Note: the PDK is modified. The flow below ran on ASAP7 with modified .lib files, in which the cells' delays, pin capacitances and power were randomly rescaled. The results are therefore not those of the original ASAP7. The other PDK files (.lef, .gds, wire RC) are unchanged.

`src/rtl/note_sequencer_if.sv`:
```
// Bus bundle between the note sequencer and its controller: table write port,
// playback controls and the divider-facing outputs.
interface note_sequencer_if #(
    parameter int N      = 8,
    parameter int DUR_W  = 8,
    parameter int ADDR_W = 4,
    parameter int TDIV_W = 16
);
    logic                 wr_en_i;
    logic [ADDR_W-1:0]    wr_addr_i;
    logic [N+DUR_W:0]     wr_data_i;
    logic                 start_i;
    logic                 stop_i;
    logic                 loop_i;
    logic [TDIV_W-1:0]    tick_div_i;
    logic [N-1:0]         maxval_o;
    logic                 div_rst_o;
    logic                 gate_o;
    logic                 busy_o;
    logic                 done_o;
    logic [ADDR_W-1:0]    addr_o;

    modport master (
        output wr_en_i, wr_addr_i, wr_data_i, start_i, stop_i, loop_i, tick_div_i,
        input  maxval_o, div_rst_o, gate_o, busy_o, done_o, addr_o
    );

    modport slave (
        input  wr_en_i, wr_addr_i, wr_data_i, start_i, stop_i, loop_i, tick_div_i,
        output maxval_o, div_rst_o, gate_o, busy_o, done_o, addr_o
    );
endinterface

```
`src/rtl/note_sequencer.sv`:
```
// Melody sequencer: steps a programmable note table at a programmable tempo and
// drives the clock divider's compare value, phase-align reset and output gate.
module note_sequencer #(
    parameter int N      = 8,
    parameter int DUR_W  = 8,
    parameter int ADDR_W = 4,
    parameter int TDIV_W = 16
) (
    input logic             clk_i,
    input logic             reset,
    note_sequencer_if.slave bus
);
    localparam int W = N + DUR_W + 1;

    typedef enum logic [1:0] {S_IDLE, S_FETCH, S_LATCH, S_PLAY} state_t;

    state_t              state;
    logic [W-1:0]        mem [2**ADDR_W];
    logic [W-1:0]        rd_q;
    logic [N-1:0]        maxval_q;
    logic                div_rst_q;
    logic                gate_q;
    logic                done_q;
    logic [ADDR_W-1:0]   addr_q;
    logic [DUR_W-1:0]    dur_q;
    logic [DUR_W-1:0]    tcnt;
    logic                last_q;
    logic [TDIV_W-1:0]   pre;

    logic [N-1:0]        rd_pitch;
    logic [DUR_W-1:0]    rd_dur;
    logic                rd_last;
    logic [DUR_W:0]      dur_eff;
    logic [DUR_W:0]      tcnt_nxt;
    logic                tick;
    logic                note_end;
    logic                at_end;

    // Table is not reset; the read port always follows addr_q so the word
    // fetched in FETCH is ready to be latched in LATCH.
    always_ff @(posedge clk_i) begin
        if (bus.wr_en_i)
            mem[bus.wr_addr_i] <= bus.wr_data_i;
        rd_q <= mem[addr_q];
    end

    assign rd_pitch = rd_q[N-1:0];
    assign rd_dur   = rd_q[N +: DUR_W];
    assign rd_last  = rd_q[W-1];

    // A zero duration still plays for one tick.
    assign dur_eff  = (dur_q == '0) ? (DUR_W+1)'(1) : {1'b0, dur_q};
    assign tcnt_nxt = {1'b0, tcnt} + (DUR_W+1)'(1);
    assign tick     = (pre >= bus.tick_div_i);
    assign note_end = tick && (tcnt_nxt >= dur_eff);
    assign at_end   = last_q || (addr_q == '1);

    always_ff @(posedge clk_i) begin
        if (reset) begin
            state     <= S_IDLE;
            maxval_q  <= '0;
            div_rst_q <= 1'b0;
            gate_q    <= 1'b0;
            done_q    <= 1'b0;
            addr_q    <= '0;
            dur_q     <= '0;
            last_q    <= 1'b0;
            tcnt      <= '0;
            pre       <= '0;
        end else begin
            div_rst_q <= 1'b0;
            done_q    <= 1'b0;
            if (bus.stop_i) begin
                state  <= S_IDLE;
                gate_q <= 1'b0;
            end else begin
                case (state)
                    S_IDLE: begin
                        if (bus.start_i) begin
                            addr_q <= '0;
                            state  <= S_FETCH;
                        end
                    end
                    S_FETCH: begin
                        gate_q <= 1'b0;
                        state  <= S_LATCH;
                    end
                    S_LATCH: begin
                        // Rests keep the previous compare value so the divider
                        // does not see a zero maxval mid-melody.
                        if (rd_pitch != '0)
                            maxval_q <= rd_pitch;
                        gate_q    <= (rd_pitch != '0);
                        dur_q     <= rd_dur;
                        last_q    <= rd_last;
                        div_rst_q <= 1'b1;
                        tcnt      <= '0;
                        pre       <= '0;
                        state     <= S_PLAY;
                    end
                    S_PLAY: begin
                        if (tick) begin
                            pre  <= '0;
                            tcnt <= tcnt_nxt[DUR_W-1:0];
                        end else begin
                            pre  <= pre + TDIV_W'(1);
                        end
                        if (note_end) begin
                            gate_q <= 1'b0;
                            if (!at_end) begin
                                addr_q <= addr_q + ADDR_W'(1);
                                state  <= S_FETCH;
                            end else if (bus.loop_i) begin
                                addr_q <= '0;
                                state  <= S_FETCH;
                            end else begin
                                done_q <= 1'b1;
                                state  <= S_IDLE;
                            end
                        end
                    end
                    default: state <= S_IDLE;
                endcase
            end
        end
    end

    assign bus.maxval_o  = maxval_q;
    assign bus.div_rst_o = div_rst_q;
    assign bus.gate_o    = gate_q;
    assign bus.busy_o    = (state != S_IDLE);
    assign bus.done_o    = done_q;
    assign bus.addr_o    = addr_q;
endmodule

```
`src/flat_wrapper.sv`:
```
// flat-port wrapper written by rule: the top's interface ports become plain ports
module note_sequencer_flat 
#(
    parameter int N      = 8,
    parameter int DUR_W  = 8,
    parameter int ADDR_W = 4,
    parameter int TDIV_W = 16
)
  (clk_i, reset, bus_wr_en_i, bus_wr_addr_i, bus_wr_data_i, bus_start_i, bus_stop_i, bus_loop_i, bus_tick_div_i, bus_maxval_o, bus_div_rst_o, bus_gate_o, bus_busy_o, bus_done_o, bus_addr_o);
  note_sequencer_if #(.N(N), .DUR_W(DUR_W), .ADDR_W(ADDR_W), .TDIV_W(TDIV_W)) bus_i ();
  input logic clk_i;
  input logic reset;
  input wire logic [$bits(bus_i.wr_en_i)-1:0] bus_wr_en_i;
  input wire logic [$bits(bus_i.wr_addr_i)-1:0] bus_wr_addr_i;
  input wire logic [$bits(bus_i.wr_data_i)-1:0] bus_wr_data_i;
  input wire logic [$bits(bus_i.start_i)-1:0] bus_start_i;
  input wire logic [$bits(bus_i.stop_i)-1:0] bus_stop_i;
  input wire logic [$bits(bus_i.loop_i)-1:0] bus_loop_i;
  input wire logic [$bits(bus_i.tick_div_i)-1:0] bus_tick_div_i;
  output wire logic [$bits(bus_i.maxval_o)-1:0] bus_maxval_o;
  output wire logic [$bits(bus_i.div_rst_o)-1:0] bus_div_rst_o;
  output wire logic [$bits(bus_i.gate_o)-1:0] bus_gate_o;
  output wire logic [$bits(bus_i.busy_o)-1:0] bus_busy_o;
  output wire logic [$bits(bus_i.done_o)-1:0] bus_done_o;
  output wire logic [$bits(bus_i.addr_o)-1:0] bus_addr_o;
  assign bus_i.wr_en_i = bus_wr_en_i;
  assign bus_i.wr_addr_i = bus_wr_addr_i;
  assign bus_i.wr_data_i = bus_wr_data_i;
  assign bus_i.start_i = bus_start_i;
  assign bus_i.stop_i = bus_stop_i;
  assign bus_i.loop_i = bus_loop_i;
  assign bus_i.tick_div_i = bus_tick_div_i;
  assign bus_maxval_o = bus_i.maxval_o;
  assign bus_div_rst_o = bus_i.div_rst_o;
  assign bus_gate_o = bus_i.gate_o;
  assign bus_busy_o = bus_i.busy_o;
  assign bus_done_o = bus_i.done_o;
  assign bus_addr_o = bus_i.addr_o;
  note_sequencer #(.N(N), .DUR_W(DUR_W), .ADDR_W(ADDR_W), .TDIV_W(TDIV_W)) u_core (.clk_i(clk_i), .reset(reset), .bus(bus_i));
endmodule
```
`config.mk`:
```
export PLATFORM = asap7
export DESIGN_NAME = note_sequencer_flat
export DESIGN_NICKNAME = d
export VERILOG_FILES = /design/src/rtl/note_sequencer_if.sv /design/src/rtl/note_sequencer.sv /design/src/flat_wrapper.sv
export SDC_FILE = /design/constraint.sdc
export NUM_CORES = 1
export LEC_CHECK = 0
export BUFFER_PORTS_ARGS = -buffer_cell BUFx2_ASAP7_75t_R
export CAP_MARGIN = 20
export CORE_ASPECT_RATIO = 0.8
export CORE_MARGIN = 1
export CORE_UTILIZATION = 57
export CORNER = TC
export DETAILED_ROUTE_END_ITERATION = 7
export PLACE_DENSITY = 0.73
export SLEW_MARGIN = 20
export SYNTH_ARGS = -nofsm -noshare
export SYNTH_HDL_FRONTEND = slang
export SYNTH_SLANG_ARGS = --single-unit
export TC_NLDM_LIB_FILES = /design/modified/asap7sc7p5t_AO_RVT_TT_nldm_211120.lib /design/modified/asap7sc7p5t_INVBUF_RVT_TT_nldm_220122.lib /design/modified/asap7sc7p5t_OA_RVT_TT_nldm_211120.lib /design/modified/asap7sc7p5t_SIMPLE_RVT_TT_nldm_211120.lib /design/modified/asap7sc7p5t_SEQ_RVT_TT_nldm_220123.lib
```
`constraint.sdc`:
```
# times in ps, capacitances in fF
create_clock -name clk_i -period 600 [get_ports clk_i]
set_input_delay 90 -clock clk_i [delete_from_list [all_inputs] [get_ports clk_i]]
set_output_delay 90 -clock clk_i [all_outputs]
set_load 5 [all_outputs]
```
`asap7_excerpts/config.mk`:
```
# Some lines of asap7/config.mk
# A value set with ?= is a default, which the design's own settings replace.
export DONT_USE_CELLS          = *x1p*_ASAP7* *xp*_ASAP7*
export DONT_USE_CELLS          += SDF* ICG*
export MIN_ROUTING_LAYER       ?= M2
export MIN_CLK_ROUTING_LAYER   ?= M4
export MAX_ROUTING_LAYER       ?= M7
```
`asap7_excerpts/tech.lef`:
```
# Some lines of asap7/lef/asap7_tech_1x_201209.lef
LAYER M2
  TYPE ROUTING ;
  DIRECTION HORIZONTAL ;
  WIDTH 0.018 ;
  PITCH 0.045 0.036 ;
END M2
LAYER M3
  TYPE ROUTING ;
  DIRECTION VERTICAL ;
  PITCH 0.036 ;
  WIDTH 0.018 ;
END M3
LAYER M4
  TYPE ROUTING ;
  DIRECTION HORIZONTAL ;
  PITCH 0.048 ;
  WIDTH 0.024 ;
END M4
LAYER M5
  TYPE ROUTING ;
  DIRECTION VERTICAL ;
  PITCH 0.048 ;
  WIDTH 0.024 ;
END M5
LAYER M6
  TYPE ROUTING ;
  DIRECTION HORIZONTAL ;
  PITCH 0.064 ;
  WIDTH 0.032 ;
END M6
LAYER M7
  TYPE ROUTING ;
  DIRECTION VERTICAL ;
  PITCH 0.064 ;
  WIDTH 0.032 ;
  TYPE ROUTING ;
  DIRECTION VERTICAL ;
END M7
# Some lines of asap7/lef/asap7sc7p5t_28_R_1x_220121a.lef
SITE asap7sc7p5t
  CLASS CORE ;
  SIZE 0.054 BY 0.270 ;
END asap7sc7p5t
```
`asap7_excerpts/setRC.tcl`:
```
# Some lines of asap7/setRC.tcl
# kohm/um and fF/um, for estimates until the routed wires are extracted.
set_layer_rc -layer M2 -resistance 4.62311E-02 -capacitance 1.84542E-01
set_layer_rc -layer M3 -resistance 3.63251E-02 -capacitance 1.53955E-01
set_layer_rc -layer M4 -resistance 2.03083E-02 -capacitance 1.89434E-01
set_layer_rc -layer M5 -resistance 1.93005E-02 -capacitance 1.71593E-01
set_layer_rc -layer M6 -resistance 1.18619E-02 -capacitance 1.76146E-01
set_layer_rc -layer M7 -resistance 1.25311E-02 -capacitance 1.47030E-01
set_wire_rc -signal -resistance 3.23151E-02 -capacitance 1.73323E-01
set_wire_rc -clock -resistance 5.13971E-02 -capacitance 1.44549E-01
```
`asap7_excerpts/modified/cells.lib`:
```
/* modified .lib: these are not the original PDK's values */
/* An excerpt, not the whole library; the values are the modified ones that the flow read. Cells:
   for some kinds of gate, the type with the most instances after synthesis of run 1. It also covers
   part of the worst setup path after synthesis of run 1. Delay tables are given for some arcs of
   that path, cut to the rows and columns near its slews and loads. The other tables are samples,
   cut to their first index points. Units and nominal conditions, the same in each file, are given
   once. Everything else is left out. */
/* /design/modified/asap7sc7p5t_AO_RVT_TT_nldm_211120.lib (modified) */
library (asap7sc7p5t_AO_RVT_TT_nldm_211120) {
  delay_model : table_lookup;
  capacitive_load_unit (1,ff);
  leakage_power_unit : "1pW";
  time_unit : "1ps";
  voltage_unit : "1V";
  nom_voltage : 0.7;
  lu_table_template (delay_template_7x7_x1) {
    variable_1 : input_net_transition;
    variable_2 : total_output_net_capacitance;
  }
  power_lut_template (power_template_7x7_x1) {
    variable_1 : input_transition_time;
    variable_2 : total_output_net_capacitance;
  }
  cell (AO21x1_ASAP7_75t_R) {
    area : 0.08748;
    leakage_power () {
      value : 175.933;
    }
    pin (Y) {
      direction : output;
      function : "(A1 * A2) + (B)";
      timing () {
        related_pin : "A1";
        timing_sense : positive_unate;
        timing_type : combinational;
        cell_fall (delay_template_7x7_x1) {
          index_1 ("5, 10");
          index_2 ("0.72, 1.44");
          values ( \
            "15.1714, 17.5105", \
            "16.2997, 18.6419" \
          );
        }
      }
      internal_power () {
        related_pin : "B";
        when : "(!A1 * !A2)";
        rise_power (power_template_7x7_x1) {
          index_1 ("5, 10");
          index_2 ("0.72, 1.44");
          values ( \
            "0.0818683, 0.0851521", \
            "0.0784987, 0.081597" \
          );
        }
      }
    }
    pin (A1) {
      direction : input;
      capacitance : 0.43926;
      rise_capacitance : 0.43926;
      fall_capacitance : 0.432508;
    }
    pin (A2) {
      direction : input;
      capacitance : 0.450316;
      rise_capacitance : 0.450316;
      fall_capacitance : 0.449992;
    }
    pin (B) {
      direction : input;
      capacitance : 0.450882;
      rise_capacitance : 0.445963;
      fall_capacitance : 0.450882;
    }
  }
}
/* /design/modified/asap7sc7p5t_INVBUF_RVT_TT_nldm_220122.lib (modified) */
library (asap7sc7p5t_INVBUF_RVT_TT_nldm_211120) {
  lu_table_template (delay_template_7x7_x1) {
    variable_1 : input_net_transition;
    variable_2 : total_output_net_capacitance;
  }
  cell (BUFx2_ASAP7_75t_R) {
    area : 0.0729;
    leakage_power () {
      value : 207.368;
    }
    pin (Y) {
      direction : output;
      function : "A";
      timing () {
        related_pin : "A";
        timing_sense : positive_unate;
        timing_type : combinational;
        cell_fall (delay_template_7x7_x1) {
          index_1 ("10, 20");
          index_2 ("2.88, 5.76, 11.52");
          values ( \
            "18.1153, 22.2207, 29.7701", \
            "20.9189, 24.9721, 32.601" \
          );
        }
      }
    }
    pin (A) {
      direction : input;
      capacitance : 0.427423;
      rise_capacitance : 0.427423;
      fall_capacitance : 0.427384;
    }
  }
  cell (INVx1_ASAP7_75t_R) {
    area : 0.04374;
    leakage_power () {
      value : 43.485;
    }
    pin (Y) {
      direction : output;
      function : "!A";
      timing () {
        related_pin : "A";
        timing_sense : negative_unate;
        timing_type : combinational;
        cell_rise (delay_template_7x7_x1) {
          index_1 ("20, 40, 80");
          index_2 ("0.72, 1.44");
          values ( \
            "11.3613, 14.9632", \
            "15.3761, 20.2846", \
            "20.6621, 27.5608" \
          );
        }
      }
    }
    pin (A) {
      direction : input;
      capacitance : 0.638526;
      rise_capacitance : 0.638526;
      fall_capacitance : 0.638236;
    }
  }
}
/* /design/modified/asap7sc7p5t_OA_RVT_TT_nldm_211120.lib (modified) */
library (asap7sc7p5t_OA_RVT_TT_nldm_211120) {
  lu_table_template (delay_template_7x7_x1) {
    variable_1 : input_net_transition;
    variable_2 : total_output_net_capacitance;
  }
  cell (OA21x2_ASAP7_75t_R) {
    area : 0.10206;
    leakage_power () {
      value : 296.963;
    }
    pin (Y) {
      direction : output;
      function : "(A1 * B) + (A2 * B)";
      timing () {
        related_pin : "A1";
        timing_sense : positive_unate;
        timing_type : combinational;
        cell_rise (delay_template_7x7_x1) {
          index_1 ("5, 10, 20");
          index_2 ("1.44, 2.88");
          values ( \
            "18.9314, 22.2414", \
            "20.2964, 23.6042", \
            "23.2675, 26.5251" \
          );
        }
      }
    }
    pin (A1) {
      direction : input;
      capacitance : 0.593512;
      rise_capacitance : 0.585445;
      fall_capacitance : 0.593512;
    }
    pin (A2) {
      direction : input;
      capacitance : 0.625833;
      rise_capacitance : 0.624799;
      fall_capacitance : 0.625833;
    }
    pin (B) {
      direction : input;
      capacitance : 0.61274;
      rise_capacitance : 0.61274;
      fall_capacitance : 0.604669;
    }
  }
}
/* /design/modified/asap7sc7p5t_SIMPLE_RVT_TT_nldm_211120.lib (modified) */
library (asap7sc7p5t_SIMPLE_RVT_TT_nldm_211120) {
  lu_table_template (delay_template_7x7_x1) {
    variable_1 : input_net_transition;
    variable_2 : total_output_net_capacitance;
  }
  power_lut_template (power_template_7x7_x1) {
    variable_1 : input_transition_time;
    variable_2 : total_output_net_capacitance;
  }
  cell (AND2x2_ASAP7_75t_R) {
    area : 0.08748;
    leakage_power () {
      value : 143.795;
    }
    pin (Y) {
      direction : output;
      function : "(A * B)";
      timing () {
        related_pin : "A";
        timing_sense : positive_unate;
        timing_type : combinational;
        cell_rise (delay_template_7x7_x1) {
          index_1 ("5, 10, 20");
          index_2 ("1.44, 2.88, 5.76");
          values ( \
            "25.3119, 29.9793, 38.0887", \
            "26.8897, 31.5431, 39.6836", \
            "29.8968, 34.5422, 42.662" \
          );
        }
      }
    }
    pin (A) {
      direction : input;
      capacitance : 0.41566;
      rise_capacitance : 0.41566;
      fall_capacitance : 0.404289;
    }
    pin (B) {
      direction : input;
      capacitance : 0.452637;
      rise_capacitance : 0.452381;
      fall_capacitance : 0.452637;
    }
  }
  cell (FAx1_ASAP7_75t_R) {
    area : 0.20412;
    pin (CON) {
      direction : output;
      function : "(!A * !B) + (!A * !CI) + (!B * !CI)";
    }
    pin (SN) {
      direction : output;
      function : "(A * B * !CI) + (A * !B * CI) + (!A * B * CI) + (!A * !B * !CI)";
      timing () {
        related_pin : "CI";
        timing_sense : non_unate;
        timing_type : combinational;
        cell_fall (delay_template_7x7_x1) {
          index_1 ("10, 20, 40");
          index_2 ("0.72, 1.44, 2.88");
          values ( \
            "35.3604, 48.1906, 73.4733", \
            "38.0549, 50.869, 76.4917", \
            "43.9936, 56.6888, 82.2788" \
          );
        }
      }
    }
    pin (A) {
      direction : input;
      capacitance : 1.40676;
      rise_capacitance : 1.40393;
      fall_capacitance : 1.40676;
    }
    pin (B) {
      direction : input;
      capacitance : 1.53747;
      rise_capacitance : 1.53681;
      fall_capacitance : 1.53747;
    }
    pin (CI) {
      direction : input;
      capacitance : 1.15073;
      rise_capacitance : 1.14907;
      fall_capacitance : 1.15073;
    }
  }
  cell (MAJx2_ASAP7_75t_R) {
    area : 0.13122;
    leakage_power () {
      value : 326.424;
    }
    pin (Y) {
      direction : output;
      function : "(A * B) + (A * C) + (B * C)";
    }
    pin (A) {
      direction : input;
      capacitance : 0.460166;
      rise_capacitance : 0.459886;
      fall_capacitance : 0.460166;
    }
    pin (B) {
      direction : input;
      capacitance : 0.868337;
      rise_capacitance : 0.861453;
      fall_capacitance : 0.868337;
    }
    pin (C) {
      direction : input;
      capacitance : 0.738438;
      rise_capacitance : 0.738438;
      fall_capacitance : 0.737797;
    }
  }
  cell (NAND2x1_ASAP7_75t_R) {
    area : 0.08748;
    leakage_power () {
      value : 128.642;
    }
    pin (Y) {
      direction : output;
      function : "(!A) + (!B)";
      timing () {
        related_pin : "A";
        timing_sense : negative_unate;
        timing_type : combinational;
        cell_rise (delay_template_7x7_x1) {
          index_1 ("5, 10, 20");
          index_2 ("0.72, 1.44, 2.88");
          values ( \
            "14.943, 19.2115, 27.5368", \
            "17.4132, 21.8218, 30.1193", \
            "22.681, 27.0065, 35.4069" \
          );
        }
      }
    }
    pin (A) {
      direction : input;
      capacitance : 0.891165;
      rise_capacitance : 0.891165;
      fall_capacitance : 0.858574;
    }
    pin (B) {
      direction : input;
      capacitance : 0.891298;
      rise_capacitance : 0.889959;
      fall_capacitance : 0.891298;
    }
  }
  cell (NOR2x1_ASAP7_75t_R) {
    area : 0.08748;
    leakage_power () {
      value : 96.8341;
    }
    pin (Y) {
      direction : output;
      function : "(!A * !B)";
      timing () {
        related_pin : "B";
        timing_sense : negative_unate;
        timing_type : combinational;
        cell_rise (delay_template_7x7_x1) {
          index_1 ("20, 40, 80");
          index_2 ("0.72, 1.44, 2.88, 5.76");
          values ( \
            "12.8918, 16.6165, 22.7042, 34.5415", \
            "16.4594, 21.4346, 29.2536, 41.4197", \
            "20.8953, 27.6759, 38.1158, 54.4622" \
          );
        }
      }
      internal_power () {
        related_pin : "B";
        rise_power (power_template_7x7_x1) {
          index_1 ("5, 10");
          index_2 ("0.72, 1.44, 2.88");
          values ( \
            "0.285101, 0.290689, 0.294704", \
            "0.276062, 0.28466, 0.287045" \
          );
        }
      }
    }
    pin (A) {
      direction : input;
      capacitance : 1.05143;
      rise_capacitance : 1.01193;
      fall_capacitance : 1.05143;
    }
    pin (B) {
      direction : input;
      capacitance : 1.06804;
      rise_capacitance : 1.06804;
      fall_capacitance : 1.06545;
    }
  }
  cell (OR2x2_ASAP7_75t_R) {
    area : 0.08748;
    pin (Y) {
      direction : output;
      function : "(A) + (B)";
      timing () {
        related_pin : "B";
        timing_sense : positive_unate;
        timing_type : combinational;
        cell_fall (delay_template_7x7_x1) {
          index_1 ("40, 80, 160");
          index_2 ("1.44, 2.88");
          values ( \
            "43.2459, 47.7645", \
            "54.1515, 58.8718", \
            "69.0343, 74.1489" \
          );
        }
      }
    }
    pin (A) {
      direction : input;
      capacitance : 0.552322;
      rise_capacitance : 0.540049;
      fall_capacitance : 0.552322;
    }
    pin (B) {
      direction : input;
      capacitance : 0.567633;
      rise_capacitance : 0.567633;
      fall_capacitance : 0.566319;
    }
  }
  cell (OR3x1_ASAP7_75t_R) {
    area : 0.08748;
    leakage_power () {
      value : 160.034;
    }
    pin (Y) {
      direction : output;
      function : "(A) + (B) + (C)";
    }
    pin (A) {
      direction : input;
      capacitance : 0.644745;
      rise_capacitance : 0.644745;
      fall_capacitance : 0.642459;
    }
    pin (B) {
      direction : input;
      capacitance : 0.602838;
      rise_capacitance : 0.5905;
      fall_capacitance : 0.602838;
    }
    pin (C) {
      direction : input;
      capacitance : 0.603149;
      rise_capacitance : 0.589661;
      fall_capacitance : 0.603149;
    }
  }
  cell (XNOR2x2_ASAP7_75t_R) {
    area : 0.16038;
    leakage_power () {
      value : 340.613;
    }
    pin (Y) {
      direction : output;
      function : "(A * B) + (!A * !B)";
      timing () {
        related_pin : "A";
        timing_sense : positive_unate;
        timing_type : combinational;
        when : "B";
        cell_rise (delay_template_7x7_x1) {
          index_1 ("5, 10");
          index_2 ("1.44, 2.88");
          values ( \
            "23.4613, 27.4207", \
            "24.6983, 28.6572" \
          );
        }
      }
    }
    pin (A) {
      direction : input;
      capacitance : 0.982382;
      rise_capacitance : 0.978077;
      fall_capacitance : 0.982382;
    }
    pin (B) {
      direction : input;
      capacitance : 0.949751;
      rise_capacitance : 0.949751;
      fall_capacitance : 0.844128;
    }
  }
}
/* /design/modified/asap7sc7p5t_SEQ_RVT_TT_nldm_220123.lib (modified) */
library (asap7sc7p5t_SEQ_RVT_TT_nldm_220123) {
  lu_table_template (delay_template_7x7) {
    variable_1 : input_net_transition;
    variable_2 : total_output_net_capacitance;
  }
  power_lut_template (passive_power_template_7x1) {
    variable_1 : input_transition_time;
  }
  cell (DFFHQNx1_ASAP7_75t_R) {
    area : 0.2916;
    leakage_power () {
      value : 209.061;
    }
    pin (QN) {
      direction : output;
      function : "IQN";
      timing () {
        related_pin : "CLK";
        timing_sense : non_unate;
        timing_type : rising_edge;
        cell_fall (delay_template_7x7) {
          index_1 ("5, 10, 20");
          index_2 ("0.72, 1.44");
          values ( \
            "55.8377, 62.2738", \
            "57.9764, 64.4108", \
            "62.0002, 68.4365" \
          );
        }
      }
    }
    pin (CLK) {
      direction : input;
      capacitance : 0.43201;
      rise_capacitance : 0.431765;
      fall_capacitance : 0.43201;
      internal_power () {
        when : "(!D * !QN)";
        fall_power (passive_power_template_7x1) {
          index_1 ("5, 10, 20");
          values ( \
            "0.510715, 0.50766, 0.50241" \
          );
        }
      }
    }
    pin (D) {
      direction : input;
      capacitance : 0.508528;
      rise_capacitance : 0.508528;
      fall_capacitance : 0.505692;
    }
    ff (IQN,IQNN) {
      clocked_on : "CLK";
      next_state : "!D";
    }
  }
}
```
The following results are with the modified .lib, not the original.
Word level (Yosys, flattened, before mapping) --
Memory sizes are Yosys's and may differ from the RTL's. A register that Yosys moved wholly into a read port is not among the register bits. Index checks and enable logic that the tools add are counted.
Cells by class: equal/unequal tests 8, shift operators 0, reductions and logical operators 18, add/subtract/negate cells 3, multiplexer cells 21, $lt $le $gt $ge 2, bitwise gates (word level) 4, div/mod/pow operators 0, multipliers 0
Operators with widths (count):
- $pmux 16 s2 | 1
- $add 16x1->16 const B | 1
- $ge 16x16->1 | 1
- $mux 16 | 1
- $mux 4 | 4
- $mux 8 | 2
- $pmux 8 s2 | 1
- $add 8x1->9 const B | 1
- $ge 9x9->1 | 1
- $logic_not 8->1 | 1
- $pmux 2 s4 | 1
- $pmux 4 s2 | 1
- $reduce_and 2->1 | 4
- $reduce_bool 8->1 | 1
- $mux 1 | 6
- $mux 2 | 3
- $reduce_and 3->1 | 2
- $reduce_bool 2->1 | 3
- $reduce_and 5->1 | 1
- $reduce_or 5->1 | 1
- $add 4x1->4 const B | 1
- $eq 2x2->1 const B | 2
- $eq 4x4->1 const B | 1
- $ne 2x1->1 const B | 2
- other kinds (10) | 13
Storage, ports and cells: ROM bits 0, word-level logic and storage cells 67, register bits after elaboration 50, memories 1, RAM bits 272, bits in latches 0
Memory list:
- u_core.mem | depth 16, width 17, rd ports 1, clocked after memory_dff 1, wr ports 1, RTL line note_sequencer.sv:18 | logic [W-1:0] mem [2**ADDR_W];

Logic depth before layout (Yosys ltp) --
Gate-level depths: netlist of run 1.
depth after elaboration 6, gate-level depth with buffers 12

Worst setup path before layout of run 1 --
OpenSTA, ideal clock, no wires.
path kind register -> register, from register u_core.tcnt[0], to register u_core.done_q (netlist: u_core.bus.done_o), setup time 24.8 ps, path slack 96.8 ps, data arrival time 478.4 ps, period minus slack after synthesis 503.2 ps, stages on the path, launching flop included 12, cells stage by stage DFFHQNx1 > BUFx2 > OR5x1 > OR2x2 > NOR2x1 > FAx1 > OR4x1 > OR4x1 > AO211x2 > AO21x1 > OR5x1 > INVx1
Between the ends: word-level cells in the longest chain between the ends 5
Ends and longest elaborated chain:
- start: declaration | RTL line note_sequencer.sv:26 | logic [DUR_W-1:0] tcnt;
- start signal: assignment | RTL line note_sequencer.sv:104 | tcnt <= tcnt_nxt[DUR_W-1:0];
- $add 8x1->9 | RTL line note_sequencer.sv:53 | assign tcnt_nxt = {1'b0, tcnt} + (DUR_W+1)'(1);
- $ge 9x9->1 | RTL line note_sequencer.sv:55 | assign note_end = tick && (tcnt_nxt >= dur_eff);
- $logic_and 1x1->1 | RTL line note_sequencer.sv:55
- $not 1->1 (no source line)
- $reduce_or 5->1 (no source line)
- end signal: assignment | RTL line note_sequencer.sv:64 | done_q <= 1'b0;
- end signal: assignment | RTL line note_sequencer.sv:72 | done_q <= 1'b0;
- end signal: assignment | RTL line note_sequencer.sv:117 | done_q <= 1'b1;
- end: declaration | RTL line note_sequencer.sv:23 | logic done_q;
Every way passes these cells. A chain may end at the register's enable or synchronous reset.

Worst setup path in the final report of run 1 --
from register u_core.tcnt[2], to register u_core.done_q (netlist: u_core.bus.done_o)
The elaborated chain is that of the path after synthesis.

The excerpt's cells in the synthesized netlist of run 1 --
Cells by type:
- DFFHQNx1 | count 339, area of all instances 98.852 µm²
- AO21x1 | count 328, area of all instances 28.693 µm²
- NOR2x1 | count 236, area of all instances 20.645 µm²
- BUFx2 | count 162, area of all instances 11.810 µm²
- NAND2x1 | count 158, area of all instances 13.822 µm²
- INVx1 | count 134, area of all instances 5.861 µm²
- OA21x2 | count 104, area of all instances 10.614 µm²
- AND2x2 | count 72, area of all instances 6.299 µm²
- OR3x1 | count 44, area of all instances 3.849 µm²
- OR2x2 | count 16, area of all instances 1.400 µm²
- XNOR2x2 | count 7, area of all instances 1.123 µm²
- MAJx2 | count 3, area of all instances 0.394 µm²
- FAx1 | count 1, area of all instances 0.204 µm²
- other types (28) | count 261, area of all instances 30.079 µm²
- total | count 1865, area of all instances 233.644 µm²

Slew, load and delay along the worst setup path after synthesis of run 1 --
OpenSTA, ideal clock, no wires.
Launch: path kind register -> register, launch clock arrival 0.0 ps
Arcs:
- DFFHQNx1 | arc CLK -> QN, edge in and out rise -> fall, input slew 0.0 ps, load capacitance 0.43 fF, arc delay 51.1 ps
- BUFx2 | arc A -> Y, edge in and out fall -> fall, input slew 20.0 ps, load capacitance 7.31 fF, arc delay 27.0 ps
- OR5x1 | arc E -> Y, edge in and out fall -> fall, input slew 22.5 ps, load capacitance 3.89 fF, arc delay 84.2 ps
- OR2x2 | arc B -> Y, edge in and out fall -> fall, input slew 49.4 ps, load capacitance 2.59 fF, arc delay 49.5 ps
- NOR2x1 | arc B -> Y, edge in and out fall -> rise, input slew 20.9 ps, load capacitance 2.73 fF, arc delay 22.4 ps
- FAx1 | arc CI -> SN, edge in and out rise -> fall, input slew 34.5 ps, load capacitance 0.65 fF, arc delay 41.1 ps
- OR4x1 | arc A -> Y, edge in and out fall -> fall, input slew 25.8 ps, load capacitance 1.24 fF, arc delay 51.3 ps
- OR4x1 | arc A -> Y, edge in and out fall -> fall, input slew 23.2 ps, load capacitance 0.65 fF, arc delay 46.0 ps
- AO211x2 | arc B -> Y, edge in and out fall -> fall, input slew 17.6 ps, load capacitance 1.31 fF, arc delay 20.4 ps
- AO21x1 | arc A1 -> Y, edge in and out fall -> fall, input slew 7.9 ps, load capacitance 1.44 fF, arc delay 18.2 ps
- OR5x1 | arc C -> Y, edge in and out fall -> fall, input slew 11.2 ps, load capacitance 0.64 fF, arc delay 57.0 ps
- INVx1 | arc A -> Y, edge in and out fall -> rise, input slew 20.2 ps, load capacitance 0.51 fF, arc delay 10.3 ps
At the end point: data arrival time 478.4 ps, data required time 575.2 ps, path slack 96.8 ps

The following results are with the modified .lib, not the original.
==> results of run 1 <==
kinds of logic (layout without fill, tap and decap cells):
| group | after synthesis | after routing | share of synthesized area |
|---|---|---|---|
| AO/OA/AOI/OAI | 605 | 605 | 0.258 |
| XOR/XNOR | 12 | 12 | 0.00830 |
| adder cells (fa/ha/maj) | 4 | 4 | 0.00256 |
| buffers and inverters | 300 | 260 | 0.0776 |
| flip-flops | 339 | 339 | 0.423 |
| AND/OR/NAND/NOR | 605 | 605 | 0.230 |
worst max-delay path: stages, from the launching register on:
cell and delay, ps:
DFFHQNx1_ASAP7_75t_R 88, OR5x1_ASAP7_75t_R 95, OR2x2_ASAP7_75t_R 54, NOR2x1_ASAP7_75t_R 24
FAx1_ASAP7_75t_R 44, OR4x1_ASAP7_75t_R 53, OR4x1_ASAP7_75t_R 47, AO211x2_ASAP7_75t_R 21
AO21x1_ASAP7_75t_R 19, OR5x1_ASAP7_75t_R 59, INVx1_ASAP7_75t_R 11
metal layers:
metal,part of all wire,vias up,GRT usage
M3,0.46,871,0.216
M5,0.021,0,0.0176
M1,-,6103,-
M6,0,0,0
M2,0.42,8437,0.290
M7,0,-,0
M4,0.099,62,0.0200
final cells by class:
| cell class | instances | area, um2 | share of cell area |
|---|---|---|---|
| clock buffer | 30 | 7.23 | 0.0301 |
| clock inverter | 6 | 0.452 | 0.00188 |
| inverter | 134 | 5.89 | 0.0245 |
| multi-input combinational | 1226 | 117 | 0.486 |
| sequential | 339 | 98.9 | 0.412 |
| tap | 132 | 3.85 | 0.0160 |
| timing repair buffer | 90 | 7.26 | 0.0302 |
layout by cell type, fill, tap and decap left out, types with 4 or more instances in the layout:
cell type / instances
OR3x1_ASAP7_75t_R: 44
OA21x2_ASAP7_75t_R: 104
NOR2x1_ASAP7_75t_R: 236
AND4x1_ASAP7_75t_R: 6
AOI21x1_ASAP7_75t_R: 18
OR4x1_ASAP7_75t_R: 9
INVx1_ASAP7_75t_R: 132
OR2x2_ASAP7_75t_R: 16
AND5x1_ASAP7_75t_R: 8
XOR2x2_ASAP7_75t_R: 4
OA22x2_ASAP7_75t_R: 4
DFFHQNx1_ASAP7_75t_R: 336
OA211x2_ASAP7_75t_R: 103
BUFx2_ASAP7_75t_R: 58
XNOR2x2_ASAP7_75t_R: 7
OR5x1_ASAP7_75t_R: 5
AO21x1_ASAP7_75t_R: 328
BUFx4_ASAP7_75t_R: 8
AND2x2_ASAP7_75t_R: 72
BUFx6f_ASAP7_75t_R: 4
BUFx16f_ASAP7_75t_R: 18
NAND2x1_ASAP7_75t_R: 158
OAI21x1_ASAP7_75t_R: 32
INVx2_ASAP7_75t_R: 4
BUFx3_ASAP7_75t_R: 28
AND3x1_ASAP7_75t_R: 47
registers in the layout (all words and copies together), names as in the netlist:
name	cells
u_core.bus.addr_o	4
u_core.bus.div_rst_o	1
u_core.bus.done_o	1
u_core.bus.gate_o	1
u_core.bus.maxval_o	8
u_core.dur_q	8
u_core.last_q	1
u_core.mem	272
u_core.pre	16
u_core.rd_q	17
u_core.state	2
u_core.tcnt	8
report_power, final:
part | internal, uW | switching (uW) | total, uW
Clock | 250 | 212 | 462
Combinational | 268 | 140 | 408
Sequential | 802 | 100 | 902
Total | 1320 | 452 | 1770
worst max-delay path by stage:
stage / start / to / slack, ps / cells after the start
final: u_core.tcnt[2] / u_core.bus.done_o / 71 / 10
after global routing: u_core.tcnt[2] / u_core.bus.done_o / 56 / 10
after CTS: u_core.tcnt[2] / u_core.bus.done_o / 72 / 10
after detailed placement: u_core.tcnt[2] / u_core.bus.done_o / 64 / 10
after global placement: u_core.tcnt[2] / u_core.bus.done_o / 73 / 10
after floorplan: u_core.tcnt[0] / u_core.bus.done_o / 97 / 11
per-stage QoR:
step	instances	setup WS, ps	util
2_1_floorplan	1865	96.8	-
3_3_place_gp	1921	73.4	0.578
3_5_place_dp	1921	64.1	0.578
4_1_cts	1957	71.5	0.597
5_1_grt	1957	56.5	0.597
6_report	1957	71.3	0.597
==> flow_metrics.py, run 1 <==
metrics = {
    "outcome": {
        "status": "finished, final reports clean",
    },
    "timing": {
        "rsz0062_at_grt": "false",
        "post-route-period-util": 0.881,
        "worst_clock_skew_ps": 6.16,
        "worst_slew_margin_rel": 0.254,
        "final.hold.worst_slack_ps": 40.5,
        "layout_min_cycle_time_ps": 529,
        "setup_total_negative_slack_ps": 0,
        "finalSetupViolations": 0,
        "report.final.slew_viol_count": 0,
        "tightest_slew_ps": 239,
        "fmax_ghz": 1.89,
        "final_hold_viol_count": 0,
    },
    "power": {
        "vdd.ir_drop.worst_v": 0.00291,
        "power_density_nw_per_um2": 7370,
        "leakage_uw": 0.251,
        "total_power_uw": 1770,
    },
    "worst_hold_path": {
        "worst_hold_startpoint": "reset",
        "hold_worst_path_end": "u_core.pre[2]",
        "hold_class": "in2reg",
        "worstHoldPathCells": 2,
    },
    "cts": {
        "ctsResizeCount": 0,
        "cts.htree.levels": 1,
        "post-cts-setup-buffers": 0,
        "tritoncts.num_buffers": 20,
        "max-clock-path-buffers": 3,
        "cts_tree": "built",
        "worst_setup_hold_path_clk_slew_ps": 14,
        "postCtsHoldBufs": 0,
        "clk-insertion-delay-late_ps": 66,
        "cts_root_buf": "BUFx8_ASAP7_75t_R",
        "cts.sinks": 339,
    },
    "yosys": {
        "yosys-top-cells-area": "DFFHQNx1_ASAP7_75t_R 42%, AO21x1_ASAP7_75t_R 12%, NOR2x1_ASAP7_75t_R 8.8%, NAND2x1_ASAP7_75t_R 5.9%, OA211x2_ASAP7_75t_R 5.1%",
        "synth.ff_latch_count": 339,
        "postSynthNetCount": 1909,
        "synth_top_cell_area_share": 0.423,
        "syn_area_per_cell_um2": 0.125,
        "syn_area_um2": 234,
        "synth_commonest_cells": "339 x DFFHQNx1_ASAP7_75t_R, 328 x AO21x1_ASAP7_75t_R, 236 x NOR2x1_ASAP7_75t_R",
        "async_reset_ff_frac": 0,
        "synth_largest_area_cell": "DFFHQNx1_ASAP7_75t_R",
        "dominant_cell_by_count_in_the_synthesized_netlist": "DFFHQNx1_ASAP7_75t_R",
        "synthesis.instances": 1865,
        "yosys_most_used_dff": "DFFHQNx1_ASAP7_75t_R",
        "yosysSeqAreaShare": 0.423,
        "netlist-cell-type-count": 41,
        "yosys_warnings": 1,
    },
    "setup_path": {
        "worst_setup_path_start_kind": "flop",
        "worst-setup-path-type": "reg2reg",
        "reg2reg_to": "u_core.bus.done_o",
        "crit_fanout": 8,
        "regToRegStartpoint": "u_core.tcnt[2]",
        "worstSetupEndpointType": "flop",
        "worstRegToRegCells": 10,
        "worst_ep_required_time_ps": 651,
        "timing.reg2reg.setup_slack_ps": 71,
        "worst_endpoint_data_arrival_time_ps": 580,
    },
    "route": {
        "dr_wl_m3_mm": 2.14,
        "detail-route-antenna-nets": 0,
        "vias": 15473,
        "drc_errors": 0,
        "detail_route.wirelength.m2_mm": 1.98,
        "routedWlPerCell_um": 2.39,
        "initialDrtViolationCount": 390,
        "detailedRoute.firstPassIterationCount": 4,
        "postRouteWirelength_mm": 4.68,
        "post_drt_via_cell_ratio": 7.91,
        "m4_wirelength_um": 464,
    },
    "global_routing": {
        "first_pass_grt_wire_length_mm": 7.22,
        "groute.usage.overall": 0.112,
        "grt_remaining_overflow": 0,
        "grt_start_max_net_pins": 88,
        "via_count_of_the_first_global_routing_pass": 13613,
    },
    "die": {
        "core.rowCount": 66,
        "die_x_um": 24.6,
        "die_area_um2": 495,
        "start_util": 0.581,
        "ioPinCount": 59,
        "die_height_um": 20.1,
        "coreArea_um2": 402,
    },
    "finish": {
        "filler_cell_count": 2103,
        "nets": 1855,
        "final_layout_size_suffix_gt1_frac": 0.248,
        "antennaDiodeCount": 0,
        "final_design_area_no_fill_um2": 240,
        "area_growth_pct": 2.84,
    },
    "job": {
        "max-cap-violations": 0,
    },
    "placed_design": {
        "post_detail_place_hpwl_mm": 2.80,
        "place_area_um2": 233,
        "final_estimated_routing_congestion_in_global_placement": 0.550,
        "buffer_ports.inserted": 58,
    },
}
(Power assumes the default switching activity.)
==> run 2, diff against run 1 <==
MAX_ROUTING_LAYER = M5   (was default)
RECOVER_POWER = 25   (was default)
The following results are with the modified .lib, not the original.
==> flow_metrics.py, run 2 (synthesis results as in run 1) <==
metrics = {
    "placed_design": {
        "buffer_ports.inserted": 58,
        "dp.cells": 1920,
        "post_detail_place_hpwl_mm": 2.79,
        "place_worst_setup_slack_ps": 65.1,
        "place_area_um2": 233,
        "final_estimated_routing_congestion_in_global_placement": 0.593,
    },
    "cts": {
        "ctsResizeCount": 0,
        "cts.sinks": 339,
        "postCtsHoldBufs": 0,
        "cts_tree": "built",
        "max-clock-path-buffers": 3,
        "cts.htree.levels": 1,
        "tritoncts.num_buffers": 20,
        "cts_root_buf": "BUFx8_ASAP7_75t_R",
        "post-cts-setup-buffers": 0,
        "worst_setup_hold_path_clk_slew_ps": 18,
        "clk-insertion-delay-late_ps": 66,
    },
    "die": {
        "core.rowCount": 66,
        "die_x_um": 24.6,
        "start_util": 0.581,
        "die_height_um": 20.1,
        "die_area_um2": 495,
        "ioPinCount": 59,
        "coreArea_um2": 402,
    },
    "timing": {
        "fmax_ghz": 1.88,
        "layout_min_cycle_time_ps": 533,
        "report.final.slew_viol_count": 0,
        "finalSetupViolations": 0,
        "tightest_slew_ps": 240,
        "final_hold_viol_count": 0,
        "rsz0062_at_grt": "false",
        "post-route-period-util": 0.888,
        "fin_ws_ps": 67.0,
        "worst_slew_margin_rel": 0.250,
        "setup_total_negative_slack_ps": 0,
        "worst_clock_skew_ps": 6.10,
    },
    "setup_path": {
        "worst-setup-path-type": "reg2reg",
        "path_cells": "OR5x1 > OR2x2 > NOR2x1 > FAx1 > OR4x1 > OR4x1 > AO211x2 > AO21x1 > OR5x1 > INVx1",
        "timing.critical_path.slowest_cell_delay_ps": 94,
        "worstRegToRegCells": 10,
        "critPathBufInv": 1,
        "worst_endpoint_data_arrival_time_ps": 581,
        "worst_setup_path_start_kind": "flop",
        "crit_fanout": 8,
        "cp_num_cells": 10,
        "worst_ep_required_time_ps": 648,
        "timing.critical_path.max_delay_family": "simple AND/OR/NAND/NOR gates",
        "critPathSlowestCell": "OR5x1_ASAP7_75t_R",
        "worstSetupEndpointType": "flop",
    },
    "worst_hold_path": {
        "worstHoldPathCells": 2,
        "hold_class": "in2reg",
    },
    "power": {
        "power_density_nw_per_um2": 7340,
        "vdd.ir_drop.worst_v": 0.00277,
        "leakage_uw": 0.250,
    },
    "route": {
        "post_drt_via_cell_ratio": 7.87,
        "drc_errors": 0,
        "dr_wl_m3_mm": 2.11,
        "detailedRoute.firstPassIterationCount": 4,
        "vias": 15376,
        "postRouteWirelength_mm": 4.66,
        "detail-route-antenna-nets": 0,
        "m4_wirelength_um": 430,
        "detail_route.wirelength.m2_mm": 2.03,
        "initialDrtViolationCount": 377,
        "routedWlPerCell_um": 2.39,
    },
    "finish": {
        "final_layout_size_suffix_gt1_frac": 0.247,
        "post_layout_nonfiller_instances": 1954,
        "area_growth_pct": 2.70,
        "largest_register_ffs": 272,
        "final_design_area_no_fill_um2": 240,
        "antennaDiodeCount": 0,
        "final_cell_mix": "336 x DFFHQNx1_ASAP7_75t_R, 328 x AO21x1_ASAP7_75t_R, 236 x NOR2x1_ASAP7_75t_R, 158 x NAND2x1_ASAP7_75t_R, 132 x INVx1_ASAP7_75t_R",
        "largest_register": "u_core.mem",
        "nets": 1854,
        "final_common_cell": "DFFHQNx1_ASAP7_75t_R",
        "layout_top_registers": "u_core.mem x272, u_core.rd_q x17, u_core.pre x16",
    },
    "global_routing": {
        "grt_remaining_overflow": 0,
        "via_count_of_the_first_global_routing_pass": 13785,
        "first_pass_grt_wire_length_mm": 7.27,
        "grt_start_max_net_pins": 89,
        "groute.usage.overall": 0.146,
    },
    "outcome": {
        "status": "finished, final reports clean",
    },
    "job": {
        "max-cap-violations": 0,
    },
}
## run 2: cell count changes in the layout (fill, tap and decap cells not counted), sizes merged
cell  delta
BUF      -2
INV      -1
## run 2: stage by stage
stage	util	power (uW)	hold slack, ps
global placement	0.578	1310	73.9
floorplan	-	1280	72.3
detailed placement	0.578	1320	74.0
global route	0.597	1810	32.5
CTS	0.597	1770	37.6
finish	0.597	1760	35.8
## run 2: layout make-up
| type | count | area [um2] |
|---|---|---|
| flip-flops and latches | 339 | 98.9 |
| multi-input cells | 1226 | 117 |
| inverters | 134 | 5.89 |
| clock inverters | 5 | 0.292 |
| well taps | 132 | 3.85 |
| clock buffers | 29 | 7.16 |
| fillers | 2106 | 162 |
| repair buffers | 89 | 7.17 |
## run 2: report_power, final
part / internal (uW) / switching, uW
clock: 246 / 208
combinational: 268 / 139
sequential: 801 / 99.9
## run 2: final timing paths
kind,from,end,slack (ps)
setup / recovery,u_core.tcnt[2],u_core.bus.done_o,67
setup reg to reg,u_core.tcnt[2],u_core.bus.done_o,67
hold reg to reg,u_core.mem[15][0],u_core.mem[15][0],74
hold / removal,reset,u_core.pre[5],36
## run 2: routing by layer
layer / track usage / vias to the layer above / part of all wire
M2: 0.294 / 8415 / 0.43
M6: - / 0 / 0
M3: 0.217 / 802 / 0.45
M1: - / 6099 / -
M5: 0.0157 / 0 / 0.019
M7: - / - / 0
M4: 0.0206 / 60 / 0.092
## run 2: worst register-to-register path, stage delays in order, from the launching register on
cell,delay [ps]
DFFHQNx1_ASAP7_75t_R,87
OR5x1_ASAP7_75t_R,94
OR2x2_ASAP7_75t_R,54
NOR2x1_ASAP7_75t_R,24
FAx1_ASAP7_75t_R,46
OR4x1_ASAP7_75t_R,54
OR4x1_ASAP7_75t_R,47
AO211x2_ASAP7_75t_R,21
AO21x1_ASAP7_75t_R,19
OR5x1_ASAP7_75t_R,58
INVx1_ASAP7_75t_R,11
==> run 3, diff against run 2 <==
CORE_UTILIZATION = 51   (was 57)
PLACE_DENSITY = 0.67   (was 0.73)
The following results are with the modified .lib, not the original.
==> flow_metrics.py, run 3 (synthesis results as in run 1) <==
metrics = {
    "outcome": {
        "status": "finished, final reports clean",
    },
    "setup_path": {
        "timing.critical_path.max_delay_family": "simple AND/OR/NAND/NOR gates",
        "critPathSlowestCell": "OR5x1_ASAP7_75t_R",
        "worstSetupEndpointType": "flop",
        "worst_setup_path_start_kind": "flop",
        "timing.critical_path.slowest_cell_delay_ps": 96,
        "worst_endpoint_data_arrival_time_ps": 585,
        "path_cells": "OR5x1 > OR2x2 > NOR2x1 > FAx1 > OR4x1 > OR4x1 > AO211x2 > AO21x1 > OR5x1 > INVx1",
        "crit_fanout": 8,
        "worst_ep_required_time_ps": 650,
        "critPathBufInv": 1,
        "worst-setup-path-type": "reg2reg",
    },
    "global_routing": {
        "first_pass_grt_wire_length_mm": 7.22,
        "groute.usage.overall": 0.132,
        "grt_start_max_net_pins": 56,
        "via_count_of_the_first_global_routing_pass": 13460,
        "grt_remaining_overflow": 0,
    },
    "timing": {
        "post-route-period-util": 0.892,
        "final_hold_viol_count": 0,
        "fmax_ghz": 1.87,
        "rsz0062_at_grt": "false",
        "finalSetupViolations": 0,
        "layout_min_cycle_time_ps": 535,
        "setup_total_negative_slack_ps": 0,
        "worst_clock_skew_ps": 6.93,
        "final.hold.worst_slack_ps": 37.7,
        "worst_slew_margin_rel": 0.263,
        "tightest_slew_ps": 236,
        "report.final.slew_viol_count": 0,
    },
    "cts": {
        "max-clock-path-buffers": 3,
        "tritoncts.num_buffers": 21,
        "cts_root_buf": "BUFx8_ASAP7_75t_R",
        "cts_tree": "built",
        "worst_setup_hold_path_clk_slew_ps": 13,
        "cts.sinks": 339,
        "ctsResizeCount": 0,
        "postCtsHoldBufs": 0,
        "cts.htree.levels": 1,
        "post-cts-setup-buffers": 0,
        "clk-insertion-delay-late_ps": 67,
    },
    "route": {
        "initialDrtViolationCount": 308,
        "detailedRoute.firstPassIterationCount": 4,
        "drc_errors": 0,
        "routedWlPerCell_um": 2.38,
        "postRouteWirelength_mm": 4.69,
        "detail-route-antenna-nets": 0,
        "vias": 15301,
        "post_drt_via_cell_ratio": 7.77,
    },
    "finish": {
        "largest_register_ffs": 272,
        "layout_top_registers": "u_core.mem x272, u_core.rd_q x17, u_core.pre x16",
        "antennaDiodeCount": 0,
        "post_layout_nonfiller_instances": 1969,
        "area_growth_pct": 3.13,
        "largest_register": "u_core.mem",
        "final_layout_size_suffix_gt1_frac": 0.250,
        "nets": 1858,
        "filler_cell_count": 2312,
        "final_common_cell": "DFFHQNx1_ASAP7_75t_R",
        "final_cell_mix": "336 x DFFHQNx1_ASAP7_75t_R, 328 x AO21x1_ASAP7_75t_R, 236 x NOR2x1_ASAP7_75t_R, 158 x NAND2x1_ASAP7_75t_R, 132 x INVx1_ASAP7_75t_R",
    },
    "worst_hold_path": {
        "hold_class": "in2reg",
    },
    "power": {
        "cellInternalPower_uw": 1320,
        "vdd.ir_drop.worst_v": 0.00241,
        "seq_power_share": 0.508,
        "total_power_uw": 1780,
        "power.share.combinational": 0.229,
        "switching_share": 0.259,
        "leakage_uw": 0.251,
        "clock_power_share": 0.263,
        "switching_power_uw": 460,
        "power_density_nw_per_um2": 7370,
    },
    "die": {
        "die_area_um2": 548,
        "die_height_um": 21.1,
        "ioPinCount": 59,
        "core.rowCount": 70,
        "die_x_um": 25.9,
        "start_util": 0.518,
        "coreArea_um2": 451,
    },
    "placed_design": {
        "final_estimated_routing_congestion_in_global_placement": 0.598,
        "dp.cells": 1931,
        "post_detail_place_hpwl_mm": 2.88,
        "buffer_ports.inserted": 58,
    },
    "job": {
        "max-cap-violations": 0,
    },
}
## run 3: changes by cell type in the layout (fill, tap and decap cells not counted), sizes merged
cell,before,now
BUF,118,120
CKINVDC,0,1
INV,139,143
## run 3: layout make-up
| cell class | instances | area [um2] | area share |
|---|---|---|---|
| Clock inverter | 10 | 0.977 | 0.00405 |
| Clock buffer | 28 | 7.09 | 0.0294 |
| Sequential cell | 339 | 98.9 | 0.411 |
| Tap cell | 140 | 4.08 | 0.0169 |
| Timing Repair Buffer | 92 | 7.32 | 0.0304 |
| Multi-Input combinational cell | 1226 | 117 | 0.484 |
| Inverter | 134 | 5.89 | 0.0244 |
## run 3: worst register-to-register path: stages, from the launching register on
cell and delay, ps:
DFFHQNx1_ASAP7_75t_R 85, OR5x1_ASAP7_75t_R 97, OR2x2_ASAP7_75t_R 55, NOR2x1_ASAP7_75t_R 25, FAx1_ASAP7_75t_R 46, OR4x1_ASAP7_75t_R 54
OR4x1_ASAP7_75t_R 48, AO211x2_ASAP7_75t_R 22, AO21x1_ASAP7_75t_R 19, OR5x1_ASAP7_75t_R 58, INVx1_ASAP7_75t_R 11
## run 3: power groups by stage
stage	sequential, uW	clock [uW]	combinational [uW]
2_1_floorplan	905	0	378
3_3_place_gp	915	0	401
3_5_place_dp	916	0	404
4_1_cts	903	473	407
5_1_grt	910	492	428
6_report	902	468	407
## run 3: metal layers
layer  routed length [um]  track usage  up-vias
M3                   2160        0.197      646
M7                      0            -        -
M4                    372       0.0215       68
M1                      -            -     6110
M5                     89       0.0139        0
M2                   2080        0.260     8477
M6                      0            -        0
## run 3: path summary, 6_finish.rpt
check / endpoint / cells past startpoint / slack, ps / start
worst min register to register: u_core.mem[15][0] / 2 / 75 / u_core.mem[15][0]
worst min-delay path: u_core.pre[5] / 2 / 38 / reset
worst max-delay path: u_core.bus.done_o / 10 / 65 / u_core.tcnt[3]
worst max register to register: u_core.bus.done_o / 10 / 65 / u_core.tcnt[3]
## run 3: stage by stage
step / area [um2] / utilization / worst slack [ps]
finish: 241 / 0.534 / 65.0
CTS: 241 / 0.535 / 68.4
floorplan: 234 / - / 96.8
global route: 241 / 0.534 / 49.2
global placement: 233 / 0.516 / 70.7
detailed placement: 233 / 0.517 / 64.1
